## config.mk

```make
export PLATFORM = asap7
export DESIGN_NAME = fib_index_fsm_flat
export DESIGN_NICKNAME = d
export VERILOG_FILES = /design/src/rtl/fib_index_fsm_if.sv /design/src/rtl/fib_index_fsm.sv /design/src/flat_wrapper.sv
export SDC_FILE = /design/constraint.sdc
export NUM_CORES = 1
export LEC_CHECK = 0
export BUFFER_PORTS_ARGS = -buffer_cell BUFx2_ASAP7_75t_R
export CORE_MARGIN = 1
export CORE_UTILIZATION = 55
export CORNER = BC
export CTS_BUF_LIST = BUFx16f_ASAP7_75t_R
export CTS_CLUSTER_SIZE = 24
export DETAILED_ROUTE_END_ITERATION = 10
export PLACE_DENSITY = 0.82
export SETUP_SLACK_MARGIN = 2.0
export SYNTH_ARGS = -nofsm -noshare
export SYNTH_HDL_FRONTEND = slang
export SYNTH_SLANG_ARGS = --single-unit
```

## constraint.sdc

```tcl
# times in ps, capacitances in fF
create_clock -name clk -period 1139 [get_ports clk]
set_input_delay 113.9 -clock clk [delete_from_list [all_inputs] [get_ports clk]]
set_output_delay 113.9 -clock clk [all_outputs]
set_load 1 [all_outputs]
```

## src/rtl/fib_index_fsm_if.sv

```systemverilog
// Start/busy/done request bus for fib_index_fsm; zmask and ZW exist only when ZECK_EN is defined.
interface fib_index_fsm_if #(
    parameter int W = 32
`ifdef ZECK_EN
    , parameter int ZW = 50
`endif
);
    logic         start;
    logic [W-1:0] x;
    logic         busy;
    logic         done;
    logic [W-1:0] n;
    logic [W-1:0] fn;
    logic         exact;
`ifdef ZECK_EN
    logic [ZW-1:0] zmask;

    modport master (output start, x, input busy, done, n, fn, exact, zmask);
    modport slave  (input start, x, output busy, done, n, fn, exact, zmask);
`else
    modport master (output start, x, input busy, done, n, fn, exact);
    modport slave  (input start, x, output busy, done, n, fn, exact);
`endif
endinterface

```

## src/rtl/fib_index_fsm.sv

```systemverilog
// Finds largest n with fib(n) <= x; done in cycle n (cycle 1 for x=0), plus descent cycles under ZECK_EN.
// Start is ignored while busy; optional ZECK_EN adds a greedy descent that emits the Zeckendorf mask.
module fib_index_fsm #(
    parameter int W = 32
`ifdef ZECK_EN
    , parameter int ZW = 50
`endif
) (
    input  logic           clk,
    input  logic           rst,
    fib_index_fsm_if.slave bus
);
    typedef enum logic [1:0] {
        IDLE    = 2'b00,
        ASCEND  = 2'b01,
`ifdef ZECK_EN
        DESCEND = 2'b10,
`endif
        DONE    = 2'b11
    } state_t;

    state_t       state_q, state_d;
    logic [W-1:0] xr_q, xr_d;
    logic [W-1:0] p_q, p_d;
    logic [W-1:0] q_q, q_d;
    logic [W-1:0] k_q, k_d;
    logic [W-1:0] n_q, n_d;
    logic [W-1:0] fn_q, fn_d;
    logic         exact_q, exact_d;
    logic [W:0]   s;
`ifdef ZECK_EN
    logic [W-1:0]  r_q, r_d;
    logic [W-1:0]  r_sub;
    logic [ZW-1:0] zmask_q, zmask_d;
`endif

    always_ff @(posedge clk) begin
        if (rst) begin
            state_q <= IDLE;
            xr_q    <= '0;
            p_q     <= '0;
            q_q     <= '0;
            k_q     <= '0;
            n_q     <= '0;
            fn_q    <= '0;
            exact_q <= 1'b0;
`ifdef ZECK_EN
            r_q     <= '0;
            zmask_q <= '0;
`endif
        end else begin
            state_q <= state_d;
            xr_q    <= xr_d;
            p_q     <= p_d;
            q_q     <= q_d;
            k_q     <= k_d;
            n_q     <= n_d;
            fn_q    <= fn_d;
            exact_q <= exact_d;
`ifdef ZECK_EN
            r_q     <= r_d;
            zmask_q <= zmask_d;
`endif
        end
    end

    always_comb begin
        state_d = state_q;
        xr_d    = xr_q;
        p_d     = p_q;
        q_d     = q_q;
        k_d     = k_q;
        n_d     = n_q;
        fn_d    = fn_q;
        exact_d = exact_q;
`ifdef ZECK_EN
        r_d     = r_q;
        r_sub   = r_q;
        zmask_d = zmask_q;
`endif
        // Extra carry bit: a sum that overflows W bits ends the climb instead of wrapping.
        s = {1'b0, p_q} + {1'b0, q_q};

        case (state_q)
            IDLE: begin
                if (bus.start) begin
                    if (bus.x == '0) begin
                        n_d     = '0;
                        fn_d    = '0;
                        exact_d = 1'b1;
`ifdef ZECK_EN
                        zmask_d = '0;
`endif
                        state_d = DONE;
                    end else begin
                        xr_d    = bus.x;
                        p_d     = W'(1);
                        q_d     = W'(1);
                        k_d     = W'(2);
                        state_d = ASCEND;
                    end
                end
            end
            ASCEND: begin
                if (!s[W] && (s[W-1:0] <= xr_q)) begin
                    p_d = q_q;
                    q_d = s[W-1:0];
                    k_d = k_q + W'(1);
                end else begin
                    n_d     = k_q;
                    fn_d    = q_q;
                    exact_d = (q_q == xr_q);
`ifdef ZECK_EN
                    r_d     = xr_q;
                    zmask_d = '0;
                    state_d = DESCEND;
`else
                    state_d = DONE;
`endif
                end
            end
`ifdef ZECK_EN
            DESCEND: begin
                if (q_q <= r_q) begin
                    zmask_d = zmask_q | (ZW'(1) << (k_q - W'(2)));
                    r_sub   = r_q - q_q;
                end
                r_d = r_sub;
                // Walk the pair back down: (p, q) = (fib(k-2), fib(k-1)).
                q_d = p_q;
                p_d = q_q - p_q;
                k_d = k_q - W'(1);
                if ((k_q == W'(2)) || (r_sub == '0)) begin
                    state_d = DONE;
                end
            end
`endif
            DONE:    state_d = IDLE;
            default: state_d = IDLE;
        endcase
    end

    assign bus.busy  = (state_q != IDLE);
    assign bus.done  = (state_q == DONE);
    assign bus.n     = n_q;
    assign bus.fn    = fn_q;
    assign bus.exact = exact_q;
`ifdef ZECK_EN
    assign bus.zmask = zmask_q;
`endif
endmodule
```

## src/flat_wrapper.sv

```systemverilog
// flat-port wrapper written by rule: the top's interface ports become plain ports
module fib_index_fsm_flat 
#(
    parameter int W = 32

)
  (clk, rst, bus_start, bus_x, bus_busy, bus_done, bus_n, bus_fn, bus_exact);
  fib_index_fsm_if #(.W(W)) bus_i ();
  input  logic clk;
  input  logic rst;
  input wire logic [$bits(bus_i.start)-1:0] bus_start;
  input wire logic [$bits(bus_i.x)-1:0] bus_x;
  output wire logic [$bits(bus_i.busy)-1:0] bus_busy;
  output wire logic [$bits(bus_i.done)-1:0] bus_done;
  output wire logic [$bits(bus_i.n)-1:0] bus_n;
  output wire logic [$bits(bus_i.fn)-1:0] bus_fn;
  output wire logic [$bits(bus_i.exact)-1:0] bus_exact;
  assign bus_i.start = bus_start;
  assign bus_i.x = bus_x;
  assign bus_busy = bus_i.busy;
  assign bus_done = bus_i.done;
  assign bus_n = bus_i.n;
  assign bus_fn = bus_i.fn;
  assign bus_exact = bus_i.exact;
  fib_index_fsm #(.W(W)) u_core (.clk(clk), .rst(rst), .bus(bus_i));
endmodule
```

==> results of run 1 <==
-- layout make-up --
type	instances	share of cell area, %
clock buffer	18	2.86
inverter	153	3.32
tap	136	1.96
multi-input combinational	1005	58.0
clock inverter	14	1.78
timing repair buffer	108	3.95
sequential	195	28.2
-- power by group --
part | switching (W) | leakage [nW] | internal (W) | total, W
Clock | 0.000132 | 7.46 | 0.000158 | 0.000290
Combinational | 0.0000369 | 94.5 | 0.0000305 | 0.0000675
Sequential | 0.00000762 | 32.0 | 0.000264 | 0.000271
Total | 0.000176 | 134 | 0.000452 | 0.000629
-- cell usage in the layout (no fill, tap or decap), types with 5 or more instances in the layout --
cell	count
AOI22x1	16
AND3x1	38
AND4x1	35
BUFx16f	18
AOI221x1	6
OR5x1	24
OA21x2	29
BUFx2	101
AND5x1	14
XOR2x2	58
AO211x2	6
AND2x2	48
NOR2x1	77
DFFHQNx1	195
AOI21x1	12
AO32x1	94
OR3x1	50
OR2x2	56
XNOR2x2	68
AOI211x1	15
OR4x1	32
NAND2x1	69
AO21x1	33
INVx1	152
OAI21x1	24
OAI22x1	52
MAJx2	26
OA211x2	67
AO221x1	13
BUFx3	7
AO33x2	6
AO22x1	5
-- per-layer routing --
metal	vias to the layer above	track usage [%]	part of all wire [%]
M1	5355	-	-
M2	8007	29.6	35
M3	1169	25.6	49
M4	120	3.99	14
M5	2	2.36	2.0
M6	0	0	0.044
M7	-	0	0
-- sequential cells by signal, indices dropped and copies added, names as in the netlist --
signal	cells
u_core.bus.exact	1
u_core.xr_q	32
u_core.q_q	32
u_core.k_q	32
u_core.state_q	2
u_core.bus.n	32
u_core.p_q	32
u_core.bus.fn	32
-- through the flow --
stage / setup WS, ps / instance area, um^2 / hold slack (ps)
global route: 514 / 202 / 36.5
detailed placement: 549 / 193 / 35.6
global placement: 556 / 193 / 35.4
floorplan: 689 / 192 / 34.3
finish: 524 / 202 / 35.1
CTS: 537 / 202 / 33.8
-- cell families after synthesis --
| logic type | count (synthesis) |
|---|---|
| DFF | 195 |
| AOI/OAI and AO/OA | 390 |
| and+or+nand+nor | 457 |
| buffers and inverters | 280 |
| xor gates and xnor gates | 131 |
| adders and majority gates | 27 |
-- worst paths after layout --
check	from	to	slack (ps)	cells past startpoint
max	u_core.q_q[0]	u_core.bus.fn[0]	524	16
min	u_core.k_q[28]	u_core.bus.n[28]	35	1
max reg2reg	u_core.q_q[0]	u_core.bus.fn[0]	524	16
min reg2reg	u_core.k_q[28]	u_core.bus.n[28]	35	1
==> run_results.csv, run 1 <==
group,metric,value,unit
setup_path,required,1174,ps
placement,place.gp.congestion,0.655,
global_route,grt_use_total,12.7,%
timing,final.setup_skew,8.54,ps
route,drt-total-wl,4.58,mm
layout,drive_gt1_share,35.1,%
layout,n_antenna_cell,0,
timing,period_minus_slack,615,ps
layout,utilization,59.0,%
cts,cts.clk_slew.worst_paths,12,ps
setup_path,critical_path.max_fanout,51,
global_route,grt_pass1_vias,12800,
die,die_y,20.7,um
layout,multi_input_area,117,um^2
yosys,synthFlopType,"DFFHQNx1",
power,vdd_ir_drop_max,1.57,mV
setup_path,slowest_stage,"OA211x2",
layout,fin_cells,1629,
power,power.density,3110,nW/um^2
yosys,synth_common_cells,"DFFHQNx1 (195), INVx1 (153), AO32x1 (94)",
cts,clock_latency,53,ps
route,via_per_inst,9.00,
timing,grt_setup_unrepaired,"false",
placement,dp.final_hpwl,3.31,mm
yosys,synth.cell_area,192,um^2
route,wl_m4,633,um
cts,cts_tree,"done",
die,fp.coreArea,342,um^2
layout,regArea,56.9,um^2
route,drt-m2-wl,1.59,mm
yosys,synth_top_area_share,29.6,%
yosys,yosys-top-cells-area,"DFFHQNx1 (30%), AO32x1 (5.7%), XNOR2x2 (5.7%)",
cts,clk_path_buf_depth,2,
flow_run,max-cap-violations,0,
die,die_area,428,um^2
global_route,grt_pass1_wl,6.97,mm
layout,fin_nets,1516,
setup_path,critical_path.startpoint_type,"flop",
timing,finalSetupViolCount,0,
yosys,yosys.area.top_type,"DFFHQNx1",
route,ant_nets,0,
run_status,status,"finished clean",
setup_path,path_cells,"NOR2x1 > FAx1 > MAJx2 > OAI21x1 > AO21x2 > OA211x2 > NAND2x1 > AND5x1 > XNOR2x2 > AND4x2 > AND3x4 > AO221x2 > OA211x2 > NAND2x1 > BUFx3 > OAI22x1",
cts,numClockSinks,195,
setup_path,crit_buf_inv,1,
cts,postCtsSetupBuffers,0,
route,drtPass1Iterations,4,
worst_hold_path,hold_path.class,"flop to flop",
timing,finalHoldViolCount,0,
die,io_pins,102,
placement,io_buffers,101,
setup_path,cp-end-kind,"flop",
timing,finalSetupTns,0,ps
yosys,synth_cell_types,51,
yosys,synth-xor-area-share,11.0,%
cts,cts_buffers,17,
power,p_total,0.000629,W
timing,timing.final.crit_share,54.0,%
yosys,async_flop_share,0,%
setup_path,crit_type,"flop to flop",
timing,timing.slew.headroom,35.9,%
yosys,avgSynthCellArea,0.130,um^2
yosys,yosys.area_share.simple,22.4,%
yosys,ys_ff_latch,195,
cts,ctsRootBufferMaster,"BUFx16f",
timing,clock.fmax,1630,MHz
yosys,synth.yosys.seq_area_share,29.6,%
route,wl_m3,2.26,mm
route,drt_iter0_markers,382,
yosys,synth_compound_area_share,25.8,%
placement,dp.cells,1597,
setup_path,cp.arrival,650,ps
cts,cts-hold-fix-buffers,0,
setup_path,cp_slowest_stage_delay,78,ps
setup_path,critical_path.top_delay_family,"compound AO/OA/AOI/OAI gates",
route,drc,0,
cts,htree_levels,4,
yosys,ys_warn_count,1,
timing,drv_slew,0,
die,rows,68,
power,leakagePower,134,nW
route,vias,14700,
timing,tightest_slew,205,ps
die,start_util,56.1,%
layout,fillers,1682,
yosys,syn-num-nets,1516,
die,dieWidth,20.7,um
route,wl_per_cell,2.81,um
cts,post_cts_resized,0,
yosys,synth_comb_area_leader,"compound AO/OA/AOI/OAI gates",
layout,syn_to_final_growth,5.24,%
global_route,grt-ovfl-total,0,
yosys,synth.most_common_cell,"DFFHQNx1",
yosys,synth_fa_ha_area_share,1.88,%
global_route,grt_max_degree,83,
yosys,synth_cells,1480,
Note: power is estimated with default switching activity, not from simulation.
==> run 2, diff against run 1 <==
PLACE_DENSITY = 0.84   (was 0.82)
clock period = 560 ps   (was 1139 ps; I/O delays follow)
==> run 2 against run 1 <==
Against the previous run:
- flip-flop and latch count unchanged
- non-clock buffer count rose by 13
- register-to-register slack worse by 500 ps
- sequential share of layout area barely moved
- clock skew is 1.6 ps lower
- worst setup slack got worse by 500 ps
- wire length shrank 1.0%
- combinational power grew 100%
- clock power is 100% higher
- first-iteration DRC count rose by 34%
- fmax is 15% higher
==> run_results.csv, run 2 (synthesis gave the netlist of run 1 again) <==
group,metric,value,unit
power,pwr-share-clk,46.0,%
route,drt_iter0_markers,513,
cts,htree_levels,4,
setup_path,cp.arrival,571,ps
worst_hold_path,hold_path.class,"primary input to flop",
setup_path,rr_startpoint,"u_core.q_q[0]",
timing,grt_setup_unrepaired,"false",
setup_path,reg2regPathDepth,16,
power,power.switching,0.000346,W
global_route,grt_pass1_wl,6.90,mm
placement,dp.final_hpwl,3.34,mm
setup_path,required,594,ps
global_route,grt-ovfl-total,0,
cts,postCtsSetupBuffers,0,
timing,drv_slew,0,
layout,fin_nets,1529,
cts,cts_tree,"done",
power,leakagePower,136,nW
timing,finalHoldViolCount,0,
setup_path,cp_common_cell,"OA211x2",
die,rows,68,
die,start_util,56.1,%
route,drc,0,
global_route,grt_max_degree,78,
die,die_y,20.7,um
timing,finalSetupTns,0,ps
die,fp.coreArea,342,um^2
cts,cts.clk_slew.worst_paths,14,ps
setup_path,critical_path.max_fanout,27,
cts,clk_path_buf_depth,2,
die,io_pins,102,
cts,cts_buffers,17,
global_route,grt_use_total,12.5,%
route,vias,14600,
cts,clock_latency,52,ps
power,power.density,6320,nW/um^2
worst_hold_path,whs_path_depth,2,
power,vdd_ir_drop_max,3.55,mV
flow_run,max-cap-violations,0,
route,wl_per_cell,2.76,um
timing,timing.final.crit_share,95.8,%
setup_path,r2r_end,"u_core.bus.fn[22]",
power,power.internal,0.000931,W
worst_hold_path,whs_endpoint,"u_core.xr_q[3]",
route,via_per_inst,8.90,
placement,place.gp.congestion,0.652,
layout,drive_gt1_share,35.6,%
cts,ctsRootBufferMaster,"BUFx16f",
cts,post_cts_resized,0,
layout,layout_commonest_cell,"DFFHQNx1",
setup_path,path_cells,"NOR2x1 > FAx1 > MAJx2 > OAI21x1 > AO21x2 > OA211x2 > OR4x1 > AND5x1 > XNOR2x2 > AND4x2 > AND3x4 > AO221x2 > OA211x2 > NAND2x1 > BUFx6f > OAI22x1",
setup_path,reg2reg_slack,23,ps
layout,mostFrequentLayoutCells,"DFFHQNx1 (195), INVx1 (153), BUFx2 (101)",
setup_path,critical_path.startpoint_type,"flop",
power,switching_share,27.1,%
cts,cts-hold-fix-buffers,0,
power,pwr-share-seq,43.2,%
setup_path,crit_type,"flop to flop",
cts,numClockSinks,195,
run_status,status,"finished clean",
power,combPwrFrac,10.8,%
timing,finalSetupViolCount,0,
layout,n_antenna_cell,0,
timing,final.setup_skew,6.95,ps
timing,timing.slew.headroom,38.0,%
layout,fillers,1674,
timing,hold_ws,25.5,ps
route,ant_nets,0,
setup_path,cp-end-kind,"flop",
setup_path,slowest_stage,"DFFHQNx1",
timing,clock.fmax,1860,MHz
die,dieWidth,20.7,um
global_route,grt_pass1_vias,12900,
route,drt-total-wl,4.53,mm
layout,syn_to_final_growth,5.33,%
placement,io_buffers,101,
setup_path,cp_slowest_stage_delay,59,ps
worst_hold_path,min_from,"bus_x[3]",
timing,period_minus_slack,537,ps
timing,tightest_slew,198,ps
route,drtPass1Iterations,6,
die,die_area,428,um^2
-- run 2: worst max path at each step --
stage	from	endpoint	cells past startpoint
after global placement	u_core.q_q[0]	u_core.bus.n[6]	16
after detailed placement	u_core.q_q[0]	u_core.bus.fn[9]	15
after floorplan	u_core.q_q[0]	u_core.bus.fn[0]	19
after global routing	u_core.q_q[0]	u_core.bus.fn[22]	16
final	u_core.q_q[0]	u_core.bus.fn[22]	16
after CTS	u_core.q_q[0]	u_core.bus.fn[22]	16
-- run 2: power by group through the flow --
stage	logic (W)	clock network, W	registers, W
5_1_grt	0.000142	0.000604	0.000552
3_5_place_dp	0.000136	0	0.000568
4_1_cts	0.000136	0.000590	0.000552
6_report	0.000138	0.000588	0.000551
3_3_place_gp	0.000135	0	0.000568
2_1_floorplan	0.000124	0	0.000563
-- run 2: critical path, delay by kind of cell (launching register included) --
family                   cells  cell delay [ps]
adder cells (fa/ha/maj)      2               52
AND/OR/NAND/NOR              6              159
AO/OA/AOI/OAI                6              167
flip-flops                   1               59
XOR/XNOR                     1               22
buffers and inverters        1               32
-- run 2: per-stage QoR --
stage | total power (W) | setup slack (ps) | instances | instance area, um^2 | utilization, %
final | 0.00128 | 23.5 | 1642 | 202 | 59.1
after global routing | 0.00130 | 18.7 | 1642 | 202 | 59.1
after CTS | 0.00128 | 40.8 | 1642 | 202 | 59.1
after detailed placement | 0.000704 | 51.2 | 1610 | 194 | 56.7
after global placement | 0.000703 | 57.4 | 1610 | 194 | 56.7
after floorplan | 0.000687 | 110 | 1480 | 192 | -
-- run 2: layout make-up --
class | count | area [um^2] | area share, %
Clock buffer | 19 | 6.09 | 3.02
Inverter | 153 | 6.71 | 3.32
Timing Repair Buffer | 121 | 9.23 | 4.57
Multi-Input combinational cell | 1005 | 117 | 57.9
Tap cell | 136 | 3.97 | 1.96
Sequential cell | 195 | 56.9 | 28.1
Clock inverter | 13 | 2.17 | 1.07
-- run 2: routing by layer --
| metal | wire [um] | GRT usage (%) | vias up |
|---|---|---|---|
| M7 | 0 | 0 | - |
| M2 | 1580 | 29.5 | 7916 |
| M3 | 2220 | 25.4 | 1211 |
| M4 | 634 | 3.36 | 101 |
| M6 | 0 | 0 | 0 |
| M1 | - | - | 5378 |
| M5 | 90 | 2.58 | 0 |
==> run 3, diff against run 2 <==
GPL_TIMING_DRIVEN = 0   (was unset)
==> run 3 against run 2 <==
Against the previous run:
- core utilization increased by 2.7 points
- clock skew grew 3.9 ps
- critical path depth grew 2
- cell area rose by 4.5%
- hold slack got worse by 4.4 ps
- clock power down 4.1%
- largest cell class unchanged
==> run_results.csv, run 3 (synthesis gave the netlist of run 1 again) <==
group,metric,value,unit
die,rows,68,
route,via_per_inst,8.91,
route,ant_nets,0,
timing,grt_setup_unrepaired,"false",
timing,drv_slew,0,
setup_path,required,596,ps
setup_path,crit_start,"u_core.q_q[0]",
setup_path,slowest_stage,"AND5x1",
route,drt_iter0_markers,443,
layout,mostFrequentLayoutCells,"DFFHQNx1 (195), BUFx2 (180), INVx1 (154)",
cts,post_cts_resized,0,
route,drt-total-wl,5.15,mm
die,fp.coreArea,342,um^2
placement,dpl-instance-area,203,um^2
cts,clk_path_buf_depth,2,
setup_path,reg2regPathDepth,18,
route,vias,15600,
layout,syn_to_final_growth,10.1,%
setup_path,cp.arrival,550,ps
die,die_y,20.7,um
setup_path,rr_startpoint,"u_core.q_q[0]",
global_route,grt_max_degree,19,
placement,io_buffers,100,
cts,htree_levels,4,
setup_path,crit_type,"flop to flop",
layout,fin_nets,1635,
timing,clock.fmax,1950,MHz
timing,period_minus_slack,513,ps
cts,cts_tree,"done",
timing,finalSetupViolCount,0,
setup_path,r2r_end,"u_core.bus.fn[14]",
route,drtPass1Iterations,4,
timing,finalHoldViolCount,0,
setup_path,critical_path.startpoint_type,"flop",
timing,timing.final.crit_share,91.7,%
global_route,grt_use_total,14.2,%
flow_run,max-cap-violations,0,
setup_path,crit_end,"u_core.bus.fn[14]",
timing,final.setup_skew,10.8,ps
setup_path,cp_slowest_stage_delay,39,ps
cts,postCtsSetupBuffers,0,
route,drc,0,
die,die_area,428,um^2
placement,place.gp.congestion,0.671,
die,dieWidth,20.7,um
route,wl_per_cell,2.94,um
cts,clock_latency,55,ps
run_status,status,"finished clean",
layout,layout_commonest_cell,"DFFHQNx1",
die,io_pins,102,
setup_path,path_cells,"BUFx2 > NOR2x1 > FAx1 > MAJx2 > OAI21x1 > AO21x2 > OA211x2 > NAND2x1 > AND5x1 > XNOR2x2 > AND4x2 > AND3x4 > AO221x2 > OA211x2 > BUFx6f > NAND2x1 > BUFx2 > OAI22x1",
setup_path,cp-end-kind,"flop",
power,power.density,6010,nW/um^2
cts,cts_buffers,17,
global_route,grt_pass1_wl,7.53,mm
power,vdd_ir_drop_max,3.71,mV
setup_path,reg2reg_slack,47,ps
timing,setup_ws,46.6,ps
setup_path,path_depth,18,
timing,timing.slew.headroom,72.9,%
timing,finalSetupTns,0,ps
placement,dp_slack,63.1,ps
cts,numClockSinks,195,
setup_path,critical_path.max_fanout,10,
global_route,grt-ovfl-total,0,
power,leakagePower,147,nW
timing,tightest_slew,86.9,ps
global_route,grt_pass1_vias,13600,
placement,dp.final_hpwl,3.96,mm
cts,cts.clk_slew.worst_paths,13,ps
setup_path,critical_path.top_delay_family,"compound AO/OA/AOI/OAI gates",
cts,cts-hold-fix-buffers,0,
setup_path,crit_buf_inv,3,
die,start_util,56.1,%
cts,ctsRootBufferMaster,"BUFx16f",
worst_hold_path,hold_path.class,"primary input to flop",
layout,final_area,211,um^2
layout,n_antenna_cell,0,
layout,drive_gt1_share,39.8,%
[run 3: changes by cell type in the layout (fill, tap and decap cells not counted), moves of 2 or more]
cell          previous run  this run
BUFx2                  101       180
BUFx4f                   0         9
CKINVDCx5p33             0         2
BUFx3                   18        26
BUFx12f                  0         3
BUFx6f                   2         9
[run 3: worst min-delay path by stage]
stage / start / to / slack [ps] / cells past startpoint
final: bus_x[3] / u_core.xr_q[3] / 21 / 2
after global routing: bus_x[3] / u_core.xr_q[3] / 21 / 2
after CTS: bus_x[8] / u_core.xr_q[8] / 21 / 2
after detailed placement: u_core.bus.n[22] / u_core.bus.n[22] / 35 / 1
after global placement: u_core.bus.n[17] / u_core.bus.n[17] / 35 / 1
after floorplan: u_core.bus.fn[0] / u_core.bus.fn[0] / 34 / 1
[run 3: layer usage]
| metal | global-route usage, % | routed length (um) | up-vias | share of wire (%) |
|---|---|---|---|---|
| M1 | - | - | 5590 | - |
| M2 | 32.0 | 1690 | 8421 | 33 |
| M3 | 28.3 | 2480 | 1436 | 48 |
| M4 | 5.39 | 834 | 126 | 16 |
| M5 | 3.35 | 141 | 2 | 2.7 |
| M6 | 0 | 1 | 0 | 0.019 |
| M7 | 0 | 0 | - | 0 |
[run 3: worst reg2reg max path, delay by kind of cell, from the launching register on]
kind,cells,stage delay [ps]
xor gates and xnor gates,1,29
AOI/OAI and AO/OA,6,156
DFF,1,36
buffers and inverters,3,77
adders and majority gates,2,50
and+or+nand+nor,6,149
[run 3: layout make-up]
type	instances	area [um^2]
clock inverter	14	2.29
inverter	153	6.69
sequential	195	56.9
fill	1646	131
buffer	127	11.3
timing repair buffer	100	7.29
tap	136	3.97
clock buffer	18	5.77
multi-input combinational	1005	117
[run 3: through the flow]
stage	instances	utilization (%)	hold WS, ps	total power (W)
3_3_place_gp	1716	59.4	35.1	0.000717
6_report	1748	61.7	21.1	0.00127
4_1_cts	1748	61.7	20.6	0.00126
2_1_floorplan	1480	-	34.3	0.000687
5_1_grt	1748	61.7	21.5	0.00129
3_5_place_dp	1716	59.4	35.3	0.000718
[run 3: power breakdown]
group          total [W]  internal (W)  switching, W
combinational   0.000158     0.0000701     0.0000880
clock           0.000564      0.000315      0.000249
sequential      0.000548      0.000536     0.0000122
total            0.00127      0.000921      0.000349
